`src/rtl/rle_pkg.sv`:
```
// Shared types for the run-length codec: token layout, encoder/decoder FSM states.
// No logic; latency and backpressure are properties of the modules that import it.
// Token bit SIZE selects literal (0) or run header (1).
package rle_pkg;

    localparam int SIZE     = 7;
    localparam int LIMIT    = 255;
    localparam int TOK_W    = SIZE + 1;
    localparam int KIND_BIT = SIZE;

    typedef struct packed {
        logic [SIZE:0] data;
        logic          valid;
    } out_st;

    typedef enum logic [1:0] {
        FETCH,
        WAIT_CNT,
        EMIT
    } dec_state_e;

    typedef enum logic [1:0] {
        ENC_IDLE,
        ENC_COUNT,
        ENC_FLUSH
    } enc_state_e;

    function automatic logic is_header(input logic [SIZE:0] tok);
        return tok[KIND_BIT];
    endfunction

endpackage

```
`src/rtl/rle_token_fifo.sv`:
```
// Synchronous token FIFO, DEPTH x WIDTH, async active-low reset.
// Latency: a word written in cycle t is visible on rdata in cycle t+1.
// Backpressure: caller must not push when full unless it pops in the same cycle.
module rle_token_fifo #(
    parameter int WIDTH = 8,
    parameter int DEPTH = 16,
    localparam int AW   = $clog2(DEPTH)
) (
    input  logic             clock,
    input  logic             reset_n,
    input  logic             push,
    input  logic             pop,
    input  logic [WIDTH-1:0] wdata,
    output logic [WIDTH-1:0] rdata,
    output logic             full,
    output logic             empty,
    output logic [AW:0]      level
);

    logic [WIDTH-1:0] mem_q [DEPTH];
    logic [AW:0]      wr_ptr_q, wr_ptr_d;
    logic [AW:0]      rd_ptr_q, rd_ptr_d;

    always_ff @(posedge clock) begin
        if (push) begin
            mem_q[wr_ptr_q[AW-1:0]] <= wdata;
        end
    end

    always_comb begin
        wr_ptr_d = push ? wr_ptr_q + (AW+1)'(1) : wr_ptr_q;
        rd_ptr_d = pop  ? rd_ptr_q + (AW+1)'(1) : rd_ptr_q;
    end

    always_ff @(posedge clock or negedge reset_n) begin
        if (!reset_n) begin
            wr_ptr_q <= '0;
            rd_ptr_q <= '0;
        end else begin
            wr_ptr_q <= wr_ptr_d;
            rd_ptr_q <= rd_ptr_d;
        end
    end

    // Extra pointer bit distinguishes full from empty when indices match.
    assign level = wr_ptr_q - rd_ptr_q;
    assign full  = (level == (AW+1)'(DEPTH));
    assign empty = (level == '0);
    assign rdata = mem_q[rd_ptr_q[AW-1:0]];

endmodule

```
`src/rtl/rle_decoder.sv`:
```
// Run-length decoder: expands literal / header+count tokens back into a symbol stream.
// Latency: 2 cycles token-in to symbol-out when idle; 1 symbol/cycle sustained.
// Backpressure: sym_ready=0 holds sym_out; FIFO absorbs input, overflow drops and sticks.
module rle_decoder
    import rle_pkg::*;
#(
    parameter int DEPTH = 16,
    parameter int CNT_W = 8
) (
    input  logic                     clock,
    input  logic                     reset_n,
    input  out_st                    dataIn,
    output logic [SIZE-1:0]          sym_out,
    output logic                     sym_valid,
    input  logic                     sym_ready,
    output logic                     overflow,
    output logic [$clog2(DEPTH):0]   fifo_level
);

    dec_state_e       state_q, state_d;
    logic [SIZE-1:0]  sym_q, sym_d;
    logic [CNT_W-1:0] rem_q, rem_d;
    logic             overflow_q;

    logic             fifo_push, fifo_pop, fifo_full, fifo_empty;
    logic [SIZE:0]    head;

    assign fifo_push = dataIn.valid && (!fifo_full || fifo_pop);

    rle_token_fifo #(
        .WIDTH (TOK_W),
        .DEPTH (DEPTH)
    ) u_fifo (
        .clock   (clock),
        .reset_n (reset_n),
        .push    (fifo_push),
        .pop     (fifo_pop),
        .wdata   (dataIn.data),
        .rdata   (head),
        .full    (fifo_full),
        .empty   (fifo_empty),
        .level   (fifo_level)
    );

    always_ff @(posedge clock or negedge reset_n) begin
        if (!reset_n) begin
            state_q    <= FETCH;
            sym_q      <= '0;
            rem_q      <= '0;
            overflow_q <= 1'b0;
        end else begin
            state_q    <= state_d;
            sym_q      <= sym_d;
            rem_q      <= rem_d;
            overflow_q <= overflow_q | (dataIn.valid & ~fifo_push);
        end
    end

    always_comb begin
        state_d  = state_q;
        sym_d    = sym_q;
        rem_d    = rem_q;
        fifo_pop = 1'b0;
        unique case (state_q)
            FETCH: begin
                if (!fifo_empty) begin
                    fifo_pop = 1'b1;
                    sym_d    = head[SIZE-1:0];
                    if (is_header(head)) begin
                        state_d = WAIT_CNT;
                    end else begin
                        rem_d   = '0;
                        state_d = EMIT;
                    end
                end
            end
            WAIT_CNT: begin
                // Whatever follows a header is its count, even if bit SIZE is set.
                if (!fifo_empty) begin
                    fifo_pop = 1'b1;
                    rem_d    = head[CNT_W-1:0];
                    state_d  = EMIT;
                end
            end
            EMIT: begin
                if (sym_ready) begin
                    if (rem_q != '0) begin
                        rem_d = rem_q - CNT_W'(1);
                    end else if (!fifo_empty) begin
                        fifo_pop = 1'b1;
                        sym_d    = head[SIZE-1:0];
                        if (is_header(head)) begin
                            state_d = WAIT_CNT;
                        end else begin
                            rem_d = '0;
                        end
                    end else begin
                        state_d = FETCH;
                    end
                end
            end
            default: state_d = FETCH;
        endcase
    end

    always_comb begin
        sym_valid = (state_q == EMIT);
        sym_out   = (state_q == EMIT) ? sym_q : '0;
        overflow  = overflow_q;
    end

endmodule

```
`config.mk`:
```
export PLATFORM = asap7
export DESIGN_NAME = rle_decoder
export DESIGN_NICKNAME = d
export VERILOG_FILES = /design/src/rtl/rle_pkg.sv /design/src/rtl/rle_token_fifo.sv /design/src/rtl/rle_decoder.sv
export SDC_FILE = /design/constraint.sdc
export NUM_CORES = 1
export LEC_CHECK = 0
export BUFFER_PORTS_ARGS = -buffer_cell BUFx2_ASAP7_75t_R
export CELL_PAD_IN_SITES_DETAIL_PLACEMENT = 1
export CELL_PAD_IN_SITES_GLOBAL_PLACEMENT = 2
export CORE_MARGIN = 2.5
export CORE_UTILIZATION = 38
export CORNER = WC
export CTS_CLUSTER_SIZE = 14
export DETAILED_ROUTE_END_ITERATION = 6
export GPL_TIMING_DRIVEN = 1
export PLACE_DENSITY = 0.83
export SLEW_MARGIN = 5
export SYNTH_ARGS = -nofsm -noshare
export SYNTH_HDL_FRONTEND = slang
export SYNTH_SLANG_ARGS = --single-unit
```
`constraint.sdc`:
```
# times in ps, capacitances in fF
create_clock -name clock -period 772 [get_ports clock]
set_input_delay 154.4 -clock clock [delete_from_list [all_inputs] [get_ports clock]]
set_output_delay 154.4 -clock clock [all_outputs]
set_load 10 [all_outputs]
```
# After elaboration in Yosys (flattened, before gate mapping)

Memory sizes are Yosys's and may differ from the RTL's.
Cells that the tools add are included.

Flip-flop bits (word level): 28
Latch bits: 0
RAM bits: 128
ROM bits: 0
Input bits: 12
Memories: 1

Add/sub/neg operators: 4
$mul: 0
Divide/modulo/power cells: 0
$lt $le $gt $ge: 0
Equality and inequality tests: 8
Shift-type cells: 0
Muxes and demuxes: 25
Bitwise operators: 3
Reductions and logical operators: 12

Memory list:

| memory       | words | bits a word | read ports | clocked after memory_dff | write ports | RTL line             | RTL |
|---|---|---|---|---|---|---|---|
| u_fifo.mem_q | 16    | 8           | 1          | 0                        | 1           | rle_token_fifo.sv:20 | `logic [WIDTH-1:0] mem_q [DEPTH];` |

Operators with widths:

| cell                | count |
|---|---|
| $mux 8              | 5 |
| $mux 7              | 4 |
| $pmux 8 s3          | 1 |
| $mux 2              | 7 |
| $pmux 7 s2          | 1 |
| $add 5x1->5 const B | 2 |
| $reduce_bool 8->1   | 1 |
| $sub 8x1->8 const B | 1 |
| $ne 2x2->1 const B  | 3 |
| $pmux 2 s3          | 1 |
| $reduce_and 3->1    | 2 |
| $eq 5x5->1 const B  | 1 |
| $logic_not 5->1     | 1 |
| $mux 1              | 5 |
| $reduce_and 5->1    | 1 |
| $sub 5x5->5         | 1 |
| $ne 3x1->1 const B  | 1 |
| $reduce_bool 3->1   | 1 |
| $eq 2x1->1 const B  | 1 |
| $eq 2x2->1 const B  | 1 |
| $logic_not 2->1     | 1 |
| $ne 2x1->1 const B  | 1 |
| $pmux 1 s2          | 1 |
| $reduce_bool 2->1   | 1 |
| other kinds (7)     | 7 |

# Longest topological paths before layout

Gate-level depths: netlist of run 1.

Depth in word-level cells: 11
Gate-level depth with buffers: 16

# Cells and area by module

From an unflattened synthesis of run 1, not the netlist that was laid out.

Cells, all modules: 836
Area total of the unflattened synthesis: 113.476 um^2

By module, submodules not included:

| module         | instances | cells each | area an instance (um^2) | sequential area each (um^2) |
|---|---|---|---|---|
| rle_token_fifo | 1         | 729        | 98.196                  | 41.116 |
| rle_decoder    | 1         | 107        | 15.280                  | 6.823 |

# Worst setup path after synthesis of run 1

Ideal clock, no wire load.

Path type: reg-to-output
Start: register u_fifo.rd_ptr_q[0]
End: output port fifo_level[1]
Arrival time: 639.2 ps
Path slack: -21.6 ps
Stages on the path, launching flop included: 7
Buffers on the path: 3
Cell sequence: DFFASRHQNx1 > BUFx2 > INVx1 > BUFx2 > BUFx2 > AND2x2 > FAx1

Longest elaborated chain between the ends: 1

RTL lines:

| what                     | RTL line             | RTL |
|---|---|---|
| start: declaration       | rle_token_fifo.sv:22 | `logic [AW:0] rd_ptr_q, rd_ptr_d;` |
| start signal: assignment | rle_token_fifo.sv:41 | `rd_ptr_q <= rd_ptr_d;` |
| $sub 5x5->5              | rle_token_fifo.sv:46 | `assign level = wr_ptr_q - rd_ptr_q;` |
| end: declaration         | rle_decoder.sv:17    | `output logic [$clog2(DEPTH):0] fifo_level` |

Every way passes these cells.

# Final worst setup path of run 1

Start: register u_fifo.rd_ptr_q[0]
End: output port fifo_level[4]

Same word-level chain as after synthesis.

==> results.py, run 1 <==
metrics = {
    "status": {
        "status": "completed",
    },
    "power_and_ir_drop": {
        "p_leak_nw": 1320,
        "clkPwrFrac_pct": 13.6,
        "peakVddDrop_uv": 2190,
        "power_frac_comb_pct": 52.5,
        "power_density_nw_per_um2": 9770,
        "p_int_uw": 736,
        "p_switching_uw": 498,
        "swShare_pct": 40.3,
        "seqPwrFrac_pct": 33.8,
    },
    "final_layout": {
        "antennaDiodeCount": 0,
        "multi_input_area_um2": 60.2,
        "fillers": 1845,
        "final_nets": 938,
        "layout-drive-gt1-share_pct": 34.6,
        "syn2layout_area_growth_pct": 7.21,
        "final_common_cell": "NAND2x1",
        "regArea_um2": 47.9,
        "fin_util_pct": 41.7,
        "final_cell_mix": "NAND2x1, DFFHQNx1, OA21x2",
        "fin_area_um2": 126,
    },
    "synth": {
        "syn_area_um2": 118,
        "synth_ff_type": "DFFHQNx1",
        "yosysWarnings": 1,
        "ys_seq_area_share_pct": 40.6,
        "synth_top_area_share_pct": 31.6,
        "synthDistinctLibCells": 43,
        "ys_ff_latch": 156,
        "synth_cells": 904,
        "avgSynthCellArea_um2": 0.130,
        "synthArstFlopShare_pct": 17.9,
        "synth_top_area_cell": "DFFHQNx1",
        "yosys-top-cells-area": "DFFHQNx1, NAND2x1, OA21x2, DFFASRHQNx1, OA211x2",
    },
    "clocking": {
        "clock_sinks": 156,
        "hold_buffers": 0,
        "cts_buffer_depth": 2,
        "cts_tree": "built",
        "clk_pin_slew_worst_paths_ps": 28,
        "cts_root_buf": "BUFx4",
        "clock_latency_ps": 128,
        "cts.htree.levels": 4,
        "cts_buffers": 17,
    },
    "global_route": {
        "grt_pass1_wl_mm": 3.98,
        "grt_max_degree": 65,
        "track_usage_pct": 6.16,
        "grt_pass1_vias": 7136,
        "grt-ovfl-total": 0,
    },
    "drt": {
        "ant_nets": 0,
        "wl_mm": 2.59,
        "first_pass_iters": 3,
        "wl_per_cell_um": 2.43,
        "vias": 7803,
        "drt_iter0_drc": 126,
        "vias_per_cell": 7.32,
        "detail_route.drc_violations": 0,
    },
    "die": {
        "die_area_um2": 512,
        "die_y_um": 22.6,
        "core_area_um2": 303,
        "rows": 64,
        "initial_core_util_pct": 38.9,
        "io_pins": 26,
        "die_w_um": 22.6,
    },
    "timing": {
        "period_minus_slack_ps": 730,
        "setup_tns_ps": 0,
        "skew_ps": 12.0,
        "fmax_ghz": 1.37,
        "hold_ws_ps": 58.0,
        "tightest_slew_ps": 232,
        "slew_headroom_pct": 27.4,
        "period_share_pct": 94.5,
        "rsz0062_at_grt": "false",
        "setup_viol": 0,
        "hold_viol_final": 0,
        "slew_violations": 0,
    },
    "setup_path": {
        "cpMaxStageDelayCell": "DFFASRHQNx1",
        "startpoint_type": "flip-flop",
        "worst-path-buf-inv": 3,
        "worstPathArrival_ps": 575,
        "slowest_delay_ps": 94,
        "crit_family": "buffers and inverters",
        "crit_chain": "INVx2 > AND2x2 > FAx1 > INVx1 > AO21x1 > AO221x1 > NAND2x2 > BUFx4f",
        "crit_type": "flip-flop to primary output",
        "path_max_fanout": 6,
        "crit_path_end_kind": "primary output",
        "cp_data_required_time_ps": 618,
    },
    "placed_design": {
        "io_buffers": 25,
        "place.gp.congestion": 0.540,
        "placement.cell_area_um2": 120,
        "hpwl_mm": 1.73,
    },
    "job": {
        "max-cap-violations": 0,
    },
    "hold_path": {
        "hold_class": "input port to async pin",
    },
}
==> power by group through the flow <==
stage / Sequential, mW / Clock [mW] / Combinational, mW
final: 0.418 / 0.168 / 0.649
after global routing: 0.425 / 0.177 / 0.682
after CTS: 0.419 / 0.171 / 0.650
after detailed placement: 0.425 / 0 / 0.647
after global placement: 0.425 / 0 / 0.642
after floorplan: 0.410 / 0 / 0.586
==> per-stage QoR <==
stage | cells | power (mW) | setup slack [ps]
6_report | 1066 | 1.24 | 42.4
3_5_place_dp | 1031 | 1.07 | 71.4
5_1_grt | 1066 | 1.28 | 11.2
3_3_place_gp | 1031 | 1.07 | 86.9
4_1_cts | 1063 | 1.24 | 2.82
2_1_floorplan | 931 | 0.996 | 1.94
==> state kept, by name (all words and copies together) (netlist names) <==
register,flops
rem_q,8
u_fifo.mem_q,128
sym_q,7
u_fifo.rd_ptr_q,5
state_q,2
u_fifo.wr_ptr_q,5
overflow,1
==> cells by family after synthesis <==
| logic type | after synthesis | share of synthesized area, % |
|---|---|---|
| AO/OA/AOI/OAI | 286 | 26.3 |
| XOR/XNOR | 17 | 2.35 |
| adder cells (fa/ha/maj) | 2 | 0.284 |
| buffers and inverters | 151 | 8.28 |
| flip-flops | 156 | 40.6 |
| other | 1 | 0.0371 |
| AND/OR/NAND/NOR | 291 | 22.1 |
==> cell usage after synthesis, drive strengths merged, types with 4 or more instances <==
master     count
AND4           4
OA211         61
NOR2          18
OAI22          8
BUF           76
AND2          27
OA21         119
INV           75
NAND2        180
OR2            6
OR4           14
OAI21         10
AOI21          4
XNOR2         14
AOI22          7
DFFASRHQN     28
AND3          38
AOI211         4
AO21          64
DFFHQN       128
==> worst paths after layout <==
path	slack [ps]	cells after the start	start	to
min in group clock	67	3	dataIn[0]	overflow
max in group asynchronous	656	1	reset_n	state_q[0]
max reg2reg	70	10	u_fifo.rd_ptr_q[0]	u_fifo.mem_q[6][1]
min	58	1	reset_n	sym_q[5]
min reg2reg	81	1	overflow	overflow
max	42	8	u_fifo.rd_ptr_q[0]	fifo_level[4]
==> per-layer routing <==
layer	GRT usage (%)	wire, um	up-vias
M7	0	0	-
M6	0	0	0
M5	1.08	34	0
M4	1.43	148	31
M3	12.1	1250	276
M2	15.1	1160	4457
M1	-	-	3039
==> repair_timing <==
item / in CTS / in global routing
gates resized for setup: 1 / 2
setup buffers: 0 / 3
setup endpoints to repair: 1 / 1
==> layout make-up <==
class                           instances  area share, %
Multi-Input combinational cell        596           47.6
Sequential cell                       156           37.9
Timing Repair Buffer                   51           3.07
Tap cell                              128           2.95
Clock buffer                           17           2.66
Inverter                               75           2.66
Clock inverter                         15           2.12
Tie cell                               28          0.969
(Power assumes the default switching activity.)
==> inputs of run 2 (changes only) <==
--- a/config.mk
+++ b/config.mk
@@ -8,9 +8,11 @@
 export BUFFER_PORTS_ARGS = -buffer_cell BUFx2_ASAP7_75t_R
 export CELL_PAD_IN_SITES_DETAIL_PLACEMENT = 1
 export CELL_PAD_IN_SITES_GLOBAL_PLACEMENT = 2
+export CORE_ASPECT_RATIO = 0.9
 export CORE_MARGIN = 2.5
 export CORE_UTILIZATION = 38
 export CORNER = WC
+export CTS_CLUSTER_DIAMETER = 5
 export CTS_CLUSTER_SIZE = 14
 export DETAILED_ROUTE_END_ITERATION = 6
 export GPL_TIMING_DRIVEN = 1
==> run 2 against run 1 <==
Compared with the run above:
- sequential power hardly changed
- largest power group unchanged
- power up 1.6%
- count of clock-buffer cells in the layout is 6 higher
- largest cell class unchanged
- cell area is 0.50% lower
- clock power is 13% higher
- global-route usage about the same
- clock skew is 2.9 ps lower
- non-clock buffer count is 4 lower
- critical path type unchanged
- hold slack better by 4.2 ps
- via count rose by 2.2%
- die area is essentially flat
==> results.py, run 2 (same netlist as run 1, synthesis figures left out) <==
metrics = {
    "global_route": {
        "track_usage_pct": 6.12,
        "grt_pass1_wl_mm": 4.03,
        "grt_pass1_vias": 7247,
        "grt_max_degree": 75,
        "grt-ovfl-total": 0,
    },
    "power_and_ir_drop": {
        "power_density_nw_per_um2": 9980,
        "peakVddDrop_uv": 3240,
        "p_leak_nw": 1330,
    },
    "timing": {
        "slew_violations": 0,
        "slew_headroom_pct": 23.2,
        "period_share_pct": 95.9,
        "fmax_ghz": 1.35,
        "tightest_slew_ps": 246,
        "setup_viol": 0,
        "rsz0062_at_grt": "false",
        "hold_viol_final": 0,
        "skew_ps": 9.05,
        "period_minus_slack_ps": 741,
        "setup_tns_ps": 0,
    },
    "drt": {
        "drt_iter0_drc": 158,
        "ant_nets": 0,
        "wl_per_cell_um": 2.48,
        "first_pass_iters": 4,
        "detail_route.drc_violations": 0,
        "vias": 7978,
        "wl_mm": 2.61,
        "vias_per_cell": 7.55,
    },
    "setup_path": {
        "worstPathArrival_ps": 586,
        "path_max_fanout": 6,
        "crit_chain": "INVx2 > AND2x2 > FAx1 > INVx1 > AO21x1 > AO221x1 > NAND2x1 > BUFx3",
        "crit_path_end_kind": "primary output",
        "cpMaxStageDelayCell": "DFFASRHQNx1",
        "crit_type": "flip-flop to primary output",
        "slowest_delay_ps": 100,
        "startpoint_type": "flip-flop",
        "cp_data_required_time_ps": 618,
    },
    "hold_path": {
        "hold_class": "input port to async pin",
    },
    "placed_design": {
        "place.gp.congestion": 0.562,
        "io_buffers": 25,
        "placement.cell_area_um2": 120,
        "hpwl_mm": 1.74,
    },
    "clocking": {
        "cts_buffers": 17,
        "clock_latency_ps": 127,
        "clk_pin_slew_worst_paths_ps": 27,
        "hold_buffers": 0,
        "cts.htree.levels": 4,
        "cts_buffer_depth": 2,
        "cts_tree": "built",
        "cts_setup_buffers": 0,
        "cts_root_buf": "BUFx4",
        "clock_sinks": 156,
    },
    "final_layout": {
        "fin_util_pct": 41.2,
        "layout-drive-gt1-share_pct": 34.3,
        "fin_area_um2": 126,
        "final_cell_mix": "NAND2x1, DFFHQNx1, OA21x2",
        "syn2layout_area_growth_pct": 6.68,
        "largest_register_ffs": 128,
        "final_common_cell": "NAND2x1",
        "antennaDiodeCount": 0,
        "final_nets": 934,
    },
    "die": {
        "core_area_um2": 305,
        "rows": 61,
        "io_pins": 26,
        "initial_core_util_pct": 38.7,
        "die_area_um2": 512,
        "die_y_um": 21.7,
        "die_w_um": 23.6,
    },
    "status": {
        "status": "completed",
    },
    "job": {
        "max-cap-violations": 0,
    },
}
[run 2: cell count changes in the layout (fill, tap and decap cells not counted), moves of 2 or more]
cell	before	now
BUFx2	46	43
BUFx24	0	3
BUFx3	2	5
CKINVDCx6p67	3	0
INVx6	4	2
[run 2: worst max-delay path, delay by kind of cell (launching register included)]
kind                     cells  cell delay (ps)
adder cells (fa/ha/maj)      1               53
flip-flops                   1              100
AO/OA/AOI/OAI                2               92
buffers and inverters        3              122
AND/OR/NAND/NOR              2               91
[run 2: final timing paths]
| path | slack [ps] | cells past startpoint | start | end |
|---|---|---|---|---|
| max in group asynchronous | 655 | 1 | reset_n | u_fifo.wr_ptr_q[2] |
| max | 31 | 8 | u_fifo.rd_ptr_q[0] | fifo_level[4] |
| min reg2reg | 82 | 1 | overflow | overflow |
| max reg2reg | 89 | 7 | u_fifo.rd_ptr_q[0] | u_fifo.mem_q[5][7] |
| min | 62 | 1 | reset_n | rem_q[0] |
| min in group clock | 69 | 3 | dataIn[0] | overflow |
[run 2: timing repair]
action / CTS / global route
resized for setup: 0 / 1
endpoints found under the setup margin: 0 / 1
hold endpoints to repair: 0 / 0
[run 2: metrics by stage]
| step | setup WS (ps) | cells | hold WS, ps | total power, mW |
|---|---|---|---|---|
| finish | 31.4 | 1056 | 62.2 | 1.26 |
| global route | 3.36 | 1056 | 57.9 | 1.30 |
| CTS | 14.3 | 1056 | 62.8 | 1.26 |
| detailed placement | 93.4 | 1024 | 82.7 | 1.07 |
| global placement | 99.9 | 1024 | 80.7 | 1.07 |
| floorplan | 1.94 | 931 | 77.5 | 0.996 |
[run 2: power by group]
group	internal (mW)	switching [mW]	total [mW]
Clock	0.111	0.0786	0.190
Sequential	0.349	0.0679	0.417
Combinational	0.305	0.344	0.649
[run 2: routing by layer]
| layer | up-vias | wire length (um) | track usage, % |
|---|---|---|---|
| M1 | 3032 | - | - |
| M7 | - | 0 | 0 |
| M4 | 33 | 153 | 1.25 |
| M6 | 0 | 0 | 0 |
| M3 | 278 | 1240 | 11.6 |
| M5 | 0 | 31 | 1.19 |
| M2 | 4635 | 1190 | 15.6 |
[run 2: cell type report]
class | instances | area (um^2)
clock buffer | 23 | 4.94
clock inverter | 9 | 1.05
fill | 1823 | 179
inverter | 75 | 3.37
multi-input combinational | 596 | 60.2
sequential | 156 | 47.9
tap | 122 | 3.56
tie | 28 | 1.22
timing repair buffer | 47 | 3.54
==> inputs of run 3 (changes only) <==
--- a/config.mk
+++ b/config.mk
@@ -5,18 +5,19 @@
 export SDC_FILE = /design/constraint.sdc
 export NUM_CORES = 1
 export LEC_CHECK = 0
+export ABC_AREA = 1
 export BUFFER_PORTS_ARGS = -buffer_cell BUFx2_ASAP7_75t_R
 export CELL_PAD_IN_SITES_DETAIL_PLACEMENT = 1
 export CELL_PAD_IN_SITES_GLOBAL_PLACEMENT = 2
 export CORE_ASPECT_RATIO = 0.9
 export CORE_MARGIN = 2.5
-export CORE_UTILIZATION = 38
+export CORE_UTILIZATION = 40
 export CORNER = WC
 export CTS_CLUSTER_DIAMETER = 5
 export CTS_CLUSTER_SIZE = 14
 export DETAILED_ROUTE_END_ITERATION = 6
 export GPL_TIMING_DRIVEN = 1
-export PLACE_DENSITY = 0.83
+export PLACE_DENSITY = 0.85
 export SLEW_MARGIN = 5
 export SYNTH_ARGS = -nofsm -noshare
 export SYNTH_HDL_FRONTEND = slang
==> run 3 against run 2 <==
Compared with the run above:
- synthesized cell count rose by 34%
- critical path depth is the same
- cell count grew 30%
- clock skew increased by 1.7 ps
- global-route usage grew 0.69 points
- worst setup slack gained 39 ps
- synthesized area is 41% higher
- first-iteration DRC count fell by 11%
- count of clock-buffer cells in the layout up 3
- clock power up 29%
- wire length rose by 36%
- highest routed layer unchanged
- register-to-register slack got worse by 6 ps
==> results.py, run 3 <==
metrics = {
    "clocking": {
        "cts_root_buf": "BUFx8",
        "clock_latency_ps": 117,
        "clock_sinks": 156,
        "cts_setup_buffers": 0,
        "cts.htree.levels": 4,
        "cts-resized-gates": 0,
        "clk_pin_slew_worst_paths_ps": 20,
        "hold_buffers": 0,
        "cts_buffer_depth": 2,
        "cts_tree": "built",
        "cts_buffers": 17,
    },
    "timing": {
        "setup_tns_ps": 0,
        "tightest_slew_ps": 261,
        "period_share_pct": 90.9,
        "hold_ws_ps": 73.1,
        "slew_headroom_pct": 18.5,
        "hold_viol_final": 0,
        "fmax_ghz": 1.42,
        "rsz0062_at_grt": "false",
        "slew_violations": 0,
        "setup_viol": 0,
        "skew_ps": 10.8,
        "period_minus_slack_ps": 702,
    },
    "synth": {
        "synth_cells": 1210,
        "ys_top_cells_by_count": "OAI21x1, INVx1, DFFHQNx1, NAND2x2, NAND3x1",
        "ys_ff_latch": 156,
        "synth_top_area_cell": "DFFHQNx1",
        "yosysWarnings": 1,
        "ys_seq_area_share_pct": 28.9,
        "avgSynthCellArea_um2": 0.137,
        "synthArstFlopShare_pct": 17.9,
        "synth_ff_type": "DFFHQNx1",
        "synthDistinctLibCells": 36,
        "synth_top_area_share_pct": 22.5,
        "yosys-top-cells-area": "DFFHQNx1, OAI21x1, NAND2x2, NAND3x1, DFFASRHQNx1",
        "synth.most_common_cell": "OAI21x1",
        "syn_area_um2": 166,
    },
    "global_route": {
        "grt_pass1_vias": 9551,
        "globalRoutem2Util_pct": 16.1,
        "grt_pass1_wl_mm": 5.49,
        "use_m3_pct": 13.9,
        "use_m4_pct": 1.46,
        "grt_max_degree": 74,
        "top_usage_layer": "M2",
        "track_usage_pct": 6.80,
        "grt-ovfl-total": 0,
    },
    "placed_design": {
        "place.gp.congestion": 0.548,
        "hpwl_mm": 2.48,
        "io_buffers": 25,
    },
    "power_and_ir_drop": {
        "seqPwrFrac_pct": 26.9,
        "swShare_pct": 46.2,
        "p_switching_uw": 701,
        "p_leak_nw": 1690,
        "clkPwrFrac_pct": 16.2,
        "p_int_uw": 813,
        "power_frac_comb_pct": 56.9,
        "peakVddDrop_uv": 3060,
        "power_density_nw_per_um2": 8760,
    },
    "drt": {
        "ant_nets": 0,
        "detail_route.drc_violations": 0,
        "vias_per_cell": 7.29,
        "vias": 10000,
        "wl_mm": 3.56,
        "first_pass_iters": 4,
        "drt_iter0_drc": 141,
        "wl_per_cell_um": 2.59,
    },
    "setup_path": {
        "reg2reg_to": "u_fifo.mem_q[6][3]",
        "crit_path_end_kind": "primary output",
        "cp_data_required_time_ps": 618,
        "rr_worst_depth": 11,
        "r2r_slack_ps": 83,
        "crit-reg2reg-launch": "u_fifo.rd_ptr_q[1]",
        "worstPathArrival_ps": 547,
        "crit_type": "flip-flop to primary output",
        "startpoint_type": "flip-flop",
        "path_max_fanout": 39,
    },
    "die": {
        "core_area_um2": 404,
        "rows": 70,
        "initial_core_util_pct": 41.1,
        "die_area_um2": 644,
        "die_w_um": 26.5,
        "io_pins": 26,
        "die_y_um": 24.3,
    },
    "final_layout": {
        "fin_util_pct": 42.8,
        "syn2layout_area_growth_pct": 4.33,
        "fillers": 2407,
        "antennaDiodeCount": 0,
        "final_cell_mix": "OAI21x1, INVx1, DFFHQNx1",
        "final_nets": 1233,
        "final_common_cell": "OAI21x1",
        "largest_register_ffs": 128,
        "layout-drive-gt1-share_pct": 26.6,
    },
    "status": {
        "status": "completed",
    },
    "job": {
        "max-cap-violations": 0,
    },
    "hold_path": {
        "hold_class": "input port to async pin",
    },
}
run 3: changes by cell type after synthesis, sizes merged, moves of 8 or more:
cell and delta:
AOI221 +10, OR3 +10, INV +113, OR4 -13, AOI21 +47, AO21 -22, OA21 -104, OA211 -61
NAND3 +130, NOR2 +38, BUF +20, OAI21 +185, OAI22 -8, AND3 -25
run 3: worst max-delay path by stage:
| stage | startpoint | end | slack, ps | depth (start not counted) |
|---|---|---|---|---|
| after floorplan | u_fifo.rd_ptr_q[1] | fifo_level[1] | 16 | 5 |
| after global routing | u_fifo.rd_ptr_q[0] | fifo_level[4] | 37 | 6 |
| final | u_fifo.rd_ptr_q[1] | fifo_level[3] | 70 | 8 |
| after global placement | u_fifo.rd_ptr_q[1] | u_fifo.mem_q[5][4] | 105 | 11 |
| after detailed placement | u_fifo.rd_ptr_q[0] | u_fifo.mem_q[5][3] | 93 | 10 |
| after CTS | u_fifo.rd_ptr_q[0] | fifo_level[4] | 60 | 6 |
run 3: metal layers:
layer | up-vias | wire length, um
M7 | - | 0
M6 | 0 | 0
M5 | 0 | 56
M4 | 41 | 197
M3 | 316 | 1790
M2 | 5830 | 1520
M1 | 3827 | -
run 3: stage by stage:
step | std cells | setup slack (ps) | cell area (um^2) | total power [mW]
6_report | 1373 | 70.1 | 173 | 1.52
5_1_grt | 1373 | 37.0 | 173 | 1.58
4_1_cts | 1373 | 60.5 | 173 | 1.53
3_5_place_dp | 1341 | 93.4 | 165 | 1.28
3_3_place_gp | 1341 | 105 | 165 | 1.27
2_1_floorplan | 1237 | 15.5 | 167 | 1.19
run 3: worst max-delay path, stage by stage, from the launching register on:
cell         delay, ps
DFFASRHQNx1         99
INVx2               27
BUFx3              104
NOR2x1              50
NOR2x1              24
OAI21x1             19
AOI21x1             29
NOR2x1              20
BUFx2               56
run 3: final cells by class:
class                      count  area, um^2  area share [%]
clock buffer                  26        7.28            4.20
multi-input combinational    769        98.4            56.8
tap                          140        4.08            2.36
tie                           28        1.22           0.707
clock inverter                 6       0.496           0.286
sequential                   156        47.9            27.7
timing repair buffer          60        5.06            2.92
inverter                     188        8.63            4.99
run 3: power groups by stage:
| stage | clock [mW] | sequential (mW) | combinational, mW |
|---|---|---|---|
| floorplan | 0 | 0.398 | 0.793 |
| global placement | 0 | 0.412 | 0.860 |
| detailed placement | 0 | 0.413 | 0.869 |
| CTS | 0.248 | 0.408 | 0.870 |
| global route | 0.255 | 0.413 | 0.908 |
| finish | 0.246 | 0.407 | 0.863 |
run 3: kinds of logic (layout without fill, tap and decap cells):
family                     count (synthesis)  in the layout  synth area share [%]
and+or+nand+nor                          430            430                  35.1
AOI/OAI and AO/OA                        323            323                  22.6
buffers and inverters                    284            280                  11.8
DFF                                      156            156                  28.9
xor gates and xnor gates                  15             15                  1.48
adders and majority gates                  1              1                 0.123
other                                      1             28                0.0264
